--- config.mk ---
export PLATFORM = asap7
export DESIGN_NAME = key_debounce
export DESIGN_NICKNAME = d
export VERILOG_FILES = /design/src/rtl/key_debounce.sv
export SDC_FILE = /design/constraint.sdc
export NUM_CORES = 1
export LEC_CHECK = 0
export BUFFER_PORTS_ARGS = -buffer_cell BUFx2_ASAP7_75t_R
export CAP_MARGIN = 20
export CORE_ASPECT_RATIO = 0.9
export CORE_MARGIN = 1.2
export CORE_UTILIZATION = 65
export CORNER = BC
export DETAILED_ROUTE_END_ITERATION = 8
export HOLD_SLACK_MARGIN = 8.0
export PLACE_DENSITY_LB_ADDON = 0.1
export SYNTH_ARGS = -nofsm -noshare
export SYNTH_HDL_FRONTEND = slang
export SYNTH_SLANG_ARGS = --single-unit
--- constraint.sdc ---
# times in ps, capacitances in fF
create_clock -name CLOCK_50 -period 440 [get_ports CLOCK_50]
set_input_delay 66 -clock CLOCK_50 [delete_from_list [all_inputs] [get_ports CLOCK_50]]
set_output_delay 66 -clock CLOCK_50 [all_outputs]
set_load 0.5 [all_outputs]
--- src/rtl/key_debounce.sv ---
// Pushbutton synchroniser + debouncer: clean level, 1-cycle press and release pulses.
// Optional auto-repeat of btn_press while held is built when AUTOREPEAT_EN is defined.
module key_debounce #(
  parameter int DEBOUNCE_CYCLES = 1000000,
  parameter int ACTIVE_LOW      = 1,
  parameter int CNT_W           = 26,
  parameter int REPEAT_DELAY    = 25000000,
  parameter int REPEAT_PERIOD   = 5000000
) (
  input  logic CLOCK_50,
  input  logic KEY,
  input  logic btn_raw,
  output logic btn_level,
  output logic btn_press,
  output logic btn_release
);

  typedef enum logic [1:0] {IDLE, CHK_PRESS, HELD, CHK_REL} state_t;

  localparam logic RELEASED_RAW = (ACTIVE_LOW != 0);
  localparam logic [CNT_W-1:0] CNT_LAST = CNT_W'(DEBOUNCE_CYCLES - 1);
  localparam int CNT_LIMIT = (REPEAT_DELAY > DEBOUNCE_CYCLES) ? REPEAT_DELAY : DEBOUNCE_CYCLES;

  if (DEBOUNCE_CYCLES < 1 || REPEAT_DELAY < 1 || REPEAT_PERIOD < 1 ||
      (CNT_W < 31 && (1 << CNT_W) <= CNT_LIMIT)) begin : g_bad_cfg
    $error("key_debounce: invalid parameter combination");
  end

  logic [1:0]       sync;
  logic             s;
  state_t           state, state_nxt;
  logic [CNT_W-1:0] cnt, cnt_nxt;
  logic             level_nxt, press_nxt, release_nxt;

  // Polarity is normalised after the synchroniser so the FSM only ever sees s=1 as pressed.
  always_ff @(posedge CLOCK_50) begin
    if (KEY) sync <= {2{RELEASED_RAW}};
    else     sync <= {sync[0], btn_raw};
  end

  assign s = (ACTIVE_LOW != 0) ? ~sync[1] : sync[1];

`ifdef AUTOREPEAT_EN
  localparam logic [CNT_W-1:0] DELAY_LAST  = CNT_W'(REPEAT_DELAY - 1);
  localparam logic [CNT_W-1:0] PERIOD_LAST = CNT_W'(REPEAT_PERIOD - 1);
  logic [CNT_W-1:0] rcnt, rcnt_nxt;
  logic             rep_phase, rep_phase_nxt;

  always_ff @(posedge CLOCK_50) begin
    if (KEY) begin
      rcnt      <= '0;
      rep_phase <= 1'b0;
    end else begin
      rcnt      <= rcnt_nxt;
      rep_phase <= rep_phase_nxt;
    end
  end
`endif

  always_ff @(posedge CLOCK_50) begin
    if (KEY) begin
      state       <= IDLE;
      cnt         <= '0;
      btn_level   <= 1'b0;
      btn_press   <= 1'b0;
      btn_release <= 1'b0;
    end else begin
      state       <= state_nxt;
      cnt         <= cnt_nxt;
      btn_level   <= level_nxt;
      btn_press   <= press_nxt;
      btn_release <= release_nxt;
    end
  end

  always_comb begin
    state_nxt   = state;
    cnt_nxt     = cnt;
    level_nxt   = btn_level;
    press_nxt   = 1'b0;
    release_nxt = 1'b0;
`ifdef AUTOREPEAT_EN
    rcnt_nxt      = rcnt;
    rep_phase_nxt = rep_phase;
`endif
    case (state)
      IDLE: begin
`ifdef AUTOREPEAT_EN
        rcnt_nxt      = '0;
        rep_phase_nxt = 1'b0;
`endif
        if (s) begin
          state_nxt = CHK_PRESS;
          cnt_nxt   = '0;
        end
      end
      CHK_PRESS: begin
        if (!s) begin
          state_nxt = IDLE;
          cnt_nxt   = '0;
        end else if (cnt == CNT_LAST) begin
          state_nxt = HELD;
          level_nxt = 1'b1;
          press_nxt = 1'b1;
        end else begin
          cnt_nxt = cnt + 1'b1;
        end
      end
      HELD: begin
        if (!s) begin
          state_nxt = CHK_REL;
          cnt_nxt   = '0;
        end
`ifdef AUTOREPEAT_EN
        // First repeat waits the long delay, later ones the short period.
        else if (rcnt == (rep_phase ? PERIOD_LAST : DELAY_LAST)) begin
          press_nxt     = 1'b1;
          rcnt_nxt      = '0;
          rep_phase_nxt = 1'b1;
        end else begin
          rcnt_nxt = rcnt + 1'b1;
        end
`endif
      end
      CHK_REL: begin
        if (s) begin
          state_nxt = HELD;
          cnt_nxt   = '0;
        end else if (cnt == CNT_LAST) begin
          state_nxt   = IDLE;
          level_nxt   = 1'b0;
          release_nxt = 1'b1;
`ifdef AUTOREPEAT_EN
          rcnt_nxt      = '0;
          rep_phase_nxt = 1'b0;
`endif
        end else begin
          cnt_nxt = cnt + 1'b1;
        end
      end
      default: begin
        state_nxt = IDLE;
        cnt_nxt   = '0;
        level_nxt = 1'b0;
      end
    endcase
  end

endmodule

Word level (Yosys, flattened, before mapping)

Index checks and enable logic that the tools add are counted.

Register bits: 33
Bits in latches: 0
Memory bits (writable): 0
Memory bits (read-only): 0
Output and inout bits: 3
Logic and storage cells: 48
Memories: 0

Add/sub/neg operators: 1
Multiply operators: 0
Div/mod/pow operators: 0
Order comparisons: 0
Eq/ne operators: 12
Shift operators: 0
Muxes and demuxes: 19
Bitwise operators: 3
Reduce and logical (&&, ||, !) cells: 7

Operators with widths:

| cell                                                               | number |
|---|---|
| 26-bit two-way mux                                                 | 5 |
| 26-bit case mux with 4 select lines                                | 1 |
| 26-bit by 1-bit adder with 26-bit output (second input constant)   | 1 |
| 26-bit by 20-bit == test with 1-bit output (second input constant) | 1 |
| 2-bit two-way mux                                                  | 6 |
| 2-bit inequality test (second input constant)                      | 6 |
| 2-bit case mux with 4 select lines                                 | 1 |
| 3-bit inequality test (second input constant)                      | 2 |
| 3-bit OR reduction                                                 | 2 |
| 1-bit two-way mux                                                  | 5 |
| 5-bit AND reduction                                                | 1 |
| 2-bit == test (second input constant)                              | 2 |
| 4-bit AND reduction                                                | 1 |
| 1-bit inverter                                                     | 3 |
| 2-bit by 1-bit == test with 1-bit output (second input constant)   | 1 |
| 2-bit logical NOT                                                  | 1 |
| 1-bit case mux with 2 select lines                                 | 1 |
| 2-bit AND reduction                                                | 1 |
| 2-bit nonzero test                                                 | 1 |

Longest topological paths before layout

Gate-level depths: netlist (run 1).

Depth in word-level cells: 4
Depth in mapped cells: 7
Gate-level depth less buffers: 5

Least setup slack after synthesis (run 1)

Ideal clock, no wire load.

Kind: reg2reg
Start point: register cnt[0]
End point: register cnt[25]
Setup time: 14.1 ps
Data arrival time: 194.9 ps
Data required time: 425.9 ps
Slack: 231.0 ps
Cell stages (with the launch flop): 7
Buffers on the path: 1
Cells stage by stage: DFFHQNx1 -> OR4x2 -> OR3x2 -> BUFx6f -> OR4x1 -> OR3x1 -> NAND3x1

Longest elaborated chain between the ends: 4

RTL lines:

| element                                                                                                       | line     | RTL |
|---|---|---|
| start, declared                                                                                               | 32       | `logic [CNT_W-1:0] cnt, cnt_nxt;` |
| start signal, assigned                                                                                        | 69       | `cnt <= cnt_nxt;` |
| 26-bit by 1-bit adder with 26-bit output / 26-bit by 20-bit == test with 1-bit output (equally long branches) | -        |  |
| 26-bit two-way mux (*)                                                                                        | 101, 129 |  |
| 26-bit two-way mux, on equally long branches                                                                  | 126, 98  |  |
| 26-bit case mux with 4 select lines (*)                                                                       | 86       | `case (state)` |

Mark *: on every way between the ends. The rest lies on a longest branch, timed or not.
A chain may end at the register's enable or synchronous reset.

Final worst setup path (run 1)

Start point: register cnt[0]
End point: register cnt[16]

Same word-level chain as after synthesis.

==> results of run 1 <==
## worst min-delay path by stage
| stage | startpoint | to | slack (ps) | cells past startpoint |
|---|---|---|---|---|
| 2_1_floorplan | sync[0]$_SDFF_PP1_ | sync[1]$_SDFF_PP1_ | 30 | 1 |
| 3_3_place_gp | sync[0]$_SDFF_PP1_ | sync[1]$_SDFF_PP1_ | 31 | 1 |
| 3_5_place_dp | sync[0]$_SDFF_PP1_ | sync[1]$_SDFF_PP1_ | 31 | 1 |
| 4_1_cts | sync[0]$_SDFF_PP1_ | sync[1]$_SDFF_PP1_ | 30 | 1 |
| 5_1_grt | sync[0]$_SDFF_PP1_ | sync[1]$_SDFF_PP1_ | 31 | 1 |
| 6_report | sync[0]$_SDFF_PP1_ | sync[1]$_SDFF_PP1_ | 29 | 1 |
## worst register-to-register path: stages (launching register included)
cell	delay [ps]
DFFHQNx1	55
OR4x2	44
OR3x2	43
OR3x1	39
XOR2x2	30
AND2x2	14
## cells by family after synthesis
kind of cell / count (synthesis)
AO/OA/AOI/OAI: 28
XOR/XNOR: 6
AND/OR/NAND/NOR: 114
flip-flops: 33
buffers and inverters: 28
## layout make-up
cell class	instances	area [um2]
Multi-Input combinational cell	148	15.4
Fill cell	195	9.89
Sequential cell	33	9.62
Tap cell	42	1.22
Inverter	21	0.919
Clock buffer	7	0.554
Timing Repair Buffer	5	0.365
## power by group through the flow
stage / combinational (mW) / clock [mW] / sequential [mW]
after CTS: 0.00667 / 0.0605 / 0.113
final: 0.00671 / 0.0596 / 0.113
after detailed placement: 0.00668 / 0 / 0.118
after floorplan: 0.00609 / 0 / 0.118
after global placement: 0.00660 / 0 / 0.118
after global routing: 0.00701 / 0.0634 / 0.113
## metal layers
metal | global-route usage (%) | wire [um] | share of wire (%)
M7 | 0 | 0 | 0
M6 | 0 | 0 | 0
M5 | 1.83 | 6 | 1.3
M4 | 2.11 | 43 | 9.5
M3 | 14.7 | 222 | 49
M2 | 17.4 | 181 | 40
## registers in the layout (all words and copies together), names as in the netlist
name / flops
btn_level: 1
sync: 2
btn_release: 1
btn_press: 1
state: 2
cnt: 26
## cells in the final DEF (no fill, tap or decap)
| cell | instances |
|---|---|
| OR2x4 | 1 |
| XNOR2x2 | 1 |
| OAI22x1 | 1 |
| OR4x1 | 12 |
| NOR3x1 | 2 |
| AO21x1 | 3 |
| OR4x2 | 1 |
| NAND3x1 | 3 |
| OR2x2 | 6 |
| DFFHQNx1 | 33 |
| OR3x1 | 20 |
| OA211x2 | 2 |
| INVx1 | 21 |
| OR5x1 | 5 |
| AND4x1 | 6 |
| OR3x2 | 2 |
| OA21x2 | 6 |
| AND2x2 | 16 |
| OAI21x1 | 6 |
| AO32x1 | 4 |
| AOI21x1 | 3 |
| OA31x2 | 1 |
| BUFx4f | 1 |
| AO31x2 | 2 |
| AND3x1 | 16 |
| NAND2x1 | 9 |
| NOR2x1 | 10 |
| XOR2x2 | 5 |
| AND5x1 | 5 |
| BUFx2 | 11 |
==> impl_metrics.yaml, run 1 <==
setup_path:
  path_depth: 5
  cpLargestDelayFamily: "simple AND/OR/NAND/NOR gates"
  r2r-end: "cnt[16]$_SDFFE_PP0P_"
  worstPathArrival_ps: 261
  critPathCapture: "cnt[16]$_SDFFE_PP0P_"
  path_max_fanout: 13
  cp_cell_sequence: "OR4x2 > OR3x2 > OR3x1 > XOR2x2 > AND2x2"
  critPathMaxStageDelay_ps: 55
  cp-start-kind: "flop"
  crit_slowest_cell: "DFFHQNx1"
  reg2reg_slack_ps: 209
  crit_type: "reg -> reg"
  worstPathRequired_ps: 470
  cp-end-kind: "flop"
  worst-r2r-cell-count: 5
  path_buf_inv: 0
  critPathLaunch: "cnt[0]$_SDFFE_PP0P_"
  r2r-start: "cnt[0]$_SDFFE_PP0P_"
yosys:
  synth_common_cells: "33 x DFFHQNx1, 21 x INVx1, 20 x OR3x1"
  synth_area_leaders: "DFFHQNx1 36%, OR3x1 6.6%, AND2x2 5.3%"
  synth.net_count: 212
  synth_area_um2: 26.6
  synth-xor-area-share_pct: 3.62
  yosys.area_share.simple_pct: 41.3
  synth_top_cell_by_area: "DFFHQNx1"
  synthDistinctLibCells: 31
  synth_compound_area_share_pct: 13.0
  synth_ff_type: "DFFHQNx1"
  synth_comb_area_leader: "simple AND/OR/NAND/NOR gates"
  yosys_warnings: 1
  synth-seq-area-share_pct: 36.2
  syn_inst: 209
  synthDominantCellAreaShare_pct: 36.2
  ys_seq_elements: 33
  ys_async_sr_fraction_pct: 0
  syn-mean-instance-area_um2: 0.127
  yosysMostFrequentCell: "DFFHQNx1"
  synth_fa_ha_area_share_pct: 0
min_path:
  hold_class: "reg -> reg"
sta:
  worstMarginPinSlew_ps: 77.1
  slew_headroom_pct: 75.9
  slew_viol_final: 0
  whs_ps: 29.0
  setup_viol: 0
  fin_setup_tns_ps: 0
  rsz0062_at_grt: "no"
  hold_viol: 0
  clock-skew-final_ps: 2.78
  min_period_ps: 231
  finalWorstSetupSlack_ps: 209
  max_freq_ghz: 4.32
  min_period_over_period_pct: 52.6
floorplan:
  core_area_um2: 38.0
  chipHeight_um: 8.46
  dieArea_um2: 77.3
  start_util_pct: 70.0
  ios: 6
  rows: 21
  fp.dieW_um: 9.14
detailed_routing:
  wl_um: 453
  antenna_left: 0
  viasPerCell: 7.30
  drt_iter0_markers: 33
  drc: 0
  routedWlPerCell_um: 1.77
  vias: 1870
  dr.pass1.iters: 4
cells_and_area:
  final_nets: 217
  layout-drive-gt1-share_pct: 25.7
  fin_cells: 256
  final_util_pct: 74.0
  area_delta_synth_final_pct: 5.71
  diodes: 0
  final_design_area_no_fill_um2: 28.1
placed_design:
  gp_congestion: 0.522
  placed_cell_area_um2: 27.5
  place.port_buffers: 5
  dp_cells: 249
  place_ws_ps: 210
  hpwl_um: 344
power:
  power_uw: 179
  p_sw_uw: 41.3
  p_seq_share_pct: 63.1
  powerDensity_nw_per_um2: 6390
  p_leak_nw: 17.1
  irDropWorstVdd_uv: 1730
  internal_power_uw: 138
  combPwrFrac_pct: 3.7
  swShare_pct: 23.0
  p_clk_share_pct: 33.2
cts:
  clkSlewWorstSetupHoldPaths_ps: 21
  cts_hold_buf: 0
  clkLatencyLatePin_ps: 37
  cts_max_path_buffers: 2
  htreeDepth: 2
  clkSinkCount: 33
  post_cts_resize_count: 0
  cts_made_buffers: 5
  post-cts-setup-buffers: 0
  cts_tree: "built"
  cts_root_buffer: "BUFx2"
global_routing:
  grt_pass1_vias: 1742
  grt_overflow_total: 0
  grt_max_degree: 18
  grt_pass1_wl_um: 754
  grt.total_usage_pct: 7.43
job:
  drv_cap: 0
status:
  status: "finished, final reports clean"
No activity file was read; power rests on OpenSTA's default activity.
==> run 2: changes to the inputs <==
--- a/config.mk
+++ b/config.mk
@@ -5,11 +5,12 @@
 export SDC_FILE = /design/constraint.sdc
 export NUM_CORES = 1
 export LEC_CHECK = 0
+export ABC_AREA = 1
 export BUFFER_PORTS_ARGS = -buffer_cell BUFx2_ASAP7_75t_R
 export CAP_MARGIN = 20
 export CORE_ASPECT_RATIO = 0.9
 export CORE_MARGIN = 1.2
-export CORE_UTILIZATION = 65
+export CORE_UTILIZATION = 62
 export CORNER = BC
 export DETAILED_ROUTE_END_ITERATION = 8
 export HOLD_SLACK_MARGIN = 8.0
==> constraint.sdc (replaced) <==
# times in ps, capacitances in fF
create_clock -name CLOCK_50 -period 245 [get_ports CLOCK_50]
set_input_delay 36.75 -clock CLOCK_50 [delete_from_list [all_inputs] [get_ports CLOCK_50]]
set_output_delay 36.75 -clock CLOCK_50 [all_outputs]
set_load 0.5 [all_outputs]
==> impl_metrics.yaml, run 2 <==
global_routing:
  busiest_layer: "M2"
  grt.total_usage_pct: 8.29
  grt_pass1_wl_mm: 1.03
  m3_usage_pct: 17.4
  grt_pass1_vias: 2144
  grt_overflow_total: 0
  grt_max_degree: 17
  grtUsagem4_pct: 1.85
  use_m2_pct: 19.0
cells_and_area:
  fin_cells: 342
  regMostFlops: "cnt"
  layout-drive-gt1-share_pct: 25.0
  final_nets: 294
  fillers: 295
  final_cell_mix: "38 x NAND2x1, 37 x NOR2x1, 33 x INVx1, 33 x DFFHQNx1, 15 x AOI21x1"
  diodes: 0
  area_delta_synth_final_pct: 6.02
  largest_reg_flops: 26
  final_common_cell: "NAND2x1"
  largestRegisters: "cnt: 26 flops, state: 2 flops, sync: 2 flops"
cts:
  cts_max_path_buffers: 2
  clkSinkCount: 33
  post_cts_resize_count: 0
  htreeDepth: 2
  cts_made_buffers: 5
  cts_tree: "built"
  post-cts-setup-buffers: 0
  clkSlewWorstSetupHoldPaths_ps: 27
  cts_root_buffer: "BUFx2"
  clkLatencyLatePin_ps: 39
sta:
  rsz0062_at_grt: "no"
  fin_setup_tns_ps: 0
  max_freq_ghz: 4.83
  clock-skew-final_ps: 3.55
  hold_viol: 0
  slew_viol_final: 0
  min_period_over_period_pct: 84.6
  setup_viol: 0
  min_period_ps: 207
  worstMarginPinSlew_ps: 76.3
  slew_headroom_pct: 76.2
detailed_routing:
  vias: 2314
  drt_iter0_markers: 16
  antenna_left: 0
  dr.pass1.iters: 2
  drc: 0
  viasPerCell: 6.77
  routedWlPerCell_um: 1.83
  wl_um: 626
power:
  p_seq_share_pct: 51.6
  swShare_pct: 25.0
  powerDensity_nw_per_um2: 10700
  combPwrFrac_pct: 5.2
  p_leak_nw: 21.9
  p_sw_uw: 98.4
  internal_power_uw: 296
  irDropWorstVdd_uv: 3280
  p_clk_share_pct: 43.2
setup_path:
  crit_type: "reg -> reg"
  cpLargestDelayFamily: "simple AND/OR/NAND/NOR gates"
  worstPathArrival_ps: 239
  cp-end-kind: "flop"
  cp-start-kind: "flop"
  cp_cell_sequence: "NOR2x1 > NOR2x2 > NOR2x2 > INVx4 > NAND2x2 > NAND2x2 > INVx4 > OAI21x1 > NOR2x2"
  path_buf_inv: 2
  crit_top_cell: "NOR2x2"
  crit_slowest_cell: "DFFHQNx1"
  worstPathRequired_ps: 276
  path_max_fanout: 8
  critPathMaxStageDelay_ps: 47
yosys:
  yosysMostFrequentCell: "NAND2x1"
  syn-mean-instance-area_um2: 0.121
  synthDistinctLibCells: 29
  ys_async_sr_fraction_pct: 0
  synth_common_cells: "38 x NAND2x1, 37 x NOR2x1, 33 x DFFHQNx1, 33 x INVx1, 15 x AOI21x1"
  synth-seq-area-share_pct: 27.6
  ys_seq_elements: 33
  synth_area_leaders: "DFFHQNx1 28%, NAND2x1 9.5%, NOR2x1 9.3%"
  synth_top_cell_by_area: "DFFHQNx1"
  syn_inst: 288
  synth_area_um2: 34.9
  synth_ff_type: "DFFHQNx1"
  synth.net_count: 291
  yosys_warnings: 1
  synthDominantCellAreaShare_pct: 27.6
floorplan:
  ios: 6
  chipHeight_um: 9.52
  dieArea_um2: 98.1
  core_area_um2: 52.9
  fp.dieW_um: 10.3
  start_util_pct: 66.0
  rows: 25
job:
  drv_cap: 0
placed_design:
  dp_cells: 333
  gp_congestion: 0.569
  hpwl_um: 507
  place.port_buffers: 5
status:
  status: "finished, final reports clean"
min_path:
  hold_class: "in -> reg"
==> run 2: final cells by class <==
| class | instances | area [um2] | share of cell area (%) |
|---|---|---|---|
| tap | 50 | 1.46 | 3.94 |
| multi-input combinational | 204 | 22.4 | 60.6 |
| sequential | 33 | 9.62 | 26.0 |
| timing repair buffer | 9 | 0.700 | 1.89 |
| clock inverter | 2 | 0.175 | 0.473 |
| inverter | 38 | 1.82 | 4.93 |
| clock buffer | 6 | 0.802 | 2.17 |
==> run 2: timing repair <==
action / in CTS / in global routing
hold buffers: 0 / 1
hold endpoints to repair: 0 / 1
setup endpoints to repair: 0 / 0
==> run 2: logic make-up (layout without fill, tap and decap cells) <==
kind of cell    count (synthesis)  after routing  share of synthesized area (%)
compound gates                 56             56                           18.7
xor+xnor                        1              1                          0.460
buf+inv                        51             55                           8.19
flops                          33             33                           27.6
simple gates                  147            147                           45.0
==> run 2: worst paths after layout <==
path | slack, ps | cells after the start | end | start
worst max-delay path | 38 | 9 | cnt[23]$_SDFFE_PP0P_ | sync[1]$_SDFF_PP1_
worst min-delay path | 20 | 3 | sync[0]$_SDFF_PP1_ | btn_raw
worst max register to register | 38 | 9 | cnt[23]$_SDFFE_PP0P_ | sync[1]$_SDFF_PP1_
worst min register to register | 32 | 1 | sync[1]$_SDFF_PP1_ | sync[0]$_SDFF_PP1_
==> run 2: worst reg2reg max path, stage delays in order, from the launching register on <==
cell	delay, ps
DFFHQNx1	47
NOR2x1	21
NOR2x2	22
NOR2x2	25
INVx4	16
NAND2x2	18
NAND2x2	17
INVx4	12
OAI21x1	13
NOR2x2	8
==> run 2: per-stage QoR <==
step / cell area, um2 / setup WS (ps) / hold slack (ps) / util (%) / power, mW
2_1_floorplan: 34.9 / 61.9 / 30.4 / - / 0.229
3_3_place_gp: 35.9 / 44.4 / 31.5 / 68.0 / 0.231
3_5_place_dp: 35.9 / 39.7 / 31.5 / 68.0 / 0.231
4_1_cts: 36.9 / 40.2 / 8.09 / 69.8 / 0.395
5_1_grt: 37.0 / 29.7 / 18.1 / 70.0 / 0.402
6_report: 37.0 / 37.8 / 20.4 / 70.0 / 0.394
==> run 2: per-layer routing <==
metal / part of all wire, % / routed length (um) / up-vias
M7: 0 / 0 / -
M6: 0 / 0 / 0
M5: 1.1 / 7 / 0
M4: 8.0 / 50 / 10
M3: 50 / 315 / 121
M2: 40 / 252 / 1258
M1: - / - / 925
==> run 2: power groups by stage <==
stage	registers (mW)	logic [mW]	clock network [mW]
global placement	0.211	0.0199	0
detailed placement	0.211	0.0200	0
finish	0.203	0.0204	0.170
global route	0.203	0.0211	0.177
CTS	0.203	0.0200	0.172
floorplan	0.211	0.0179	0
==> run 3: changes to the inputs <==
==> constraint.sdc (replaced) <==
# times in ps, capacitances in fF
create_clock -name CLOCK_50 -period 200 [get_ports CLOCK_50]
set_input_delay 30 -clock CLOCK_50 [delete_from_list [all_inputs] [get_ports CLOCK_50]]
set_output_delay 30 -clock CLOCK_50 [all_outputs]
set_load 0.5 [all_outputs]
==> impl_metrics.yaml, run 3 (same netlist as run 2, synthesis figures left out) <==
detailed_routing:
  wl_um: 613
  vias: 2313
  drc: 0
  highest_layer: "M5"
  wl_m2_um: 261
  dr_wl_m4_um: 47
  routedWlPerCell_um: 1.71
  drt_iter0_markers: 43
  antenna_left: 0
  routed-wl-m3_um: 297
  viasPerCell: 6.44
  dr.pass1.iters: 3
power:
  p_leak_nw: 24.2
  irDropWorstVdd_uv: 2910
  powerDensity_nw_per_um2: 11000
setup_path:
  path_max_fanout: 7
  worstPathRequired_ps: 228
  cp_cell_sequence: "NOR2x2 > NAND2x2 > NOR2x2 > NAND2x2 > NOR2x1 > AOI21x1 > NAND2x1 > AOI21x1"
  critPathMaxStageDelay_ps: 53
  cp-start-kind: "flop"
  worstPathArrival_ps: 219
  cp-end-kind: "flop"
  crit_type: "reg -> reg"
  crit_slowest_cell: "DFFHQNx1"
global_routing:
  grt_max_degree: 16
  grt_pass1_vias: 2172
  grt.total_usage_pct: 8.14
  grt_overflow_total: 0
  grt_pass1_wl_mm: 1.01
sta:
  min_period_ps: 191
  slew_viol_final: 0
  setup_viol: 0
  finalWorstSetupSlack_ps: 8.81
  hold_viol: 0
  rsz0062_at_grt: "no"
  whs_ps: 10.3
  worstMarginPinSlew_ps: 55.0
  clock-skew-final_ps: 3.35
  max_freq_ghz: 5.23
  min_period_over_period_pct: 95.6
  fin_setup_tns_ps: 0
  slew_headroom_pct: 82.8
cells_and_area:
  final_cell_mix: "38 x NAND2x1, 37 x NOR2x1, 33 x INVx1, 33 x DFFHQNx1, 18 x BUFx3"
  diodes: 0
  fillers: 289
  largestRegisters: "cnt: 26 flops, state: 2 flops, sync: 2 flops"
  final_nets: 311
  largest_reg_flops: 26
  final_common_cell: "NAND2x1"
  layout-drive-gt1-share_pct: 29.1
  area_delta_synth_final_pct: 9.62
  regMostFlops: "cnt"
  final-seq-area_um2: 9.62
  fin_cells: 359
  multi_input_area_um2: 22.4
cts:
  clkLatencyLatePin_ps: 39
  clkSlewWorstSetupHoldPaths_ps: 25
  post_cts_resize_count: 0
  cts_max_path_buffers: 2
  cts_tree: "built"
  clkSinkCount: 33
  htreeDepth: 2
  cts_made_buffers: 5
  post-cts-setup-buffers: 0
  cts_hold_buf: 1
  cts_root_buffer: "BUFx2"
status:
  status: "finished, final reports clean"
floorplan:
  ios: 6
  dieArea_um2: 98.1
  chipHeight_um: 9.52
  start_util_pct: 66.0
  rows: 25
  core_area_um2: 52.9
  fp.dieW_um: 10.3
placed_design:
  hpwl_um: 501
  dp_cells: 350
  gp_congestion: 0.581
  place_ws_ps: 11.8
  place.port_buffers: 5
job:
  drv_cap: 0
min_path:
  hold_class: "in -> reg"
run 3: area by class of cell:
type	instances	share of cell area (%)
repair buffers	26	6.03
multi-input cells	204	58.6
inverters	38	4.77
clock buffers	7	1.45
clock inverters	1	0.191
flip-flops and latches	33	25.2
well taps	50	3.81
run 3: where the power goes:
group	switching [mW]	total (mW)	internal, mW
combinational	0.0190	0.0276	0.00858
sequential	0.000954	0.248	0.248
clock	0.0898	0.145	0.0547
run 3: critical path: cells and delay by family (launching register included):
family	cells	cell delay, ps
flops	1	53
simple gates	6	102
compound gates	2	22
run 3: per-layer routing:
metal | vias to the layer above | GRT usage, %
M3 | 84 | 16.2
M6 | 0 | 0
M2 | 1260 | 19.2
M4 | 10 | 2.09
M5 | 0 | 1.66
M1 | 959 | -
M7 | - | 0
run 3: worst paths after layout:
| check | end | slack [ps] | depth (start not counted) | startpoint |
|---|---|---|---|---|
| worst max-delay path | cnt[19]$_SDFFE_PP0P_ | 9 | 8 | cnt[1]$_SDFFE_PP0P_ |
| worst min-delay path | sync[1]$_SDFF_PP1_ | 10 | 3 | KEY |
| worst max register to register | cnt[19]$_SDFFE_PP0P_ | 9 | 8 | cnt[1]$_SDFFE_PP0P_ |
| worst min register to register | sync[1]$_SDFF_PP1_ | 32 | 1 | sync[0]$_SDFF_PP1_ |
run 3: per-stage QoR:
stage / instance area [um2] / power [mW] / utilization, %
detailed placement: 37.5 / 0.286 / 71.0
floorplan: 34.9 / 0.280 / -
global route: 38.2 / 0.430 / 72.3
global placement: 37.5 / 0.286 / 71.0
finish: 38.2 / 0.421 / 72.3
CTS: 38.2 / 0.422 / 72.3
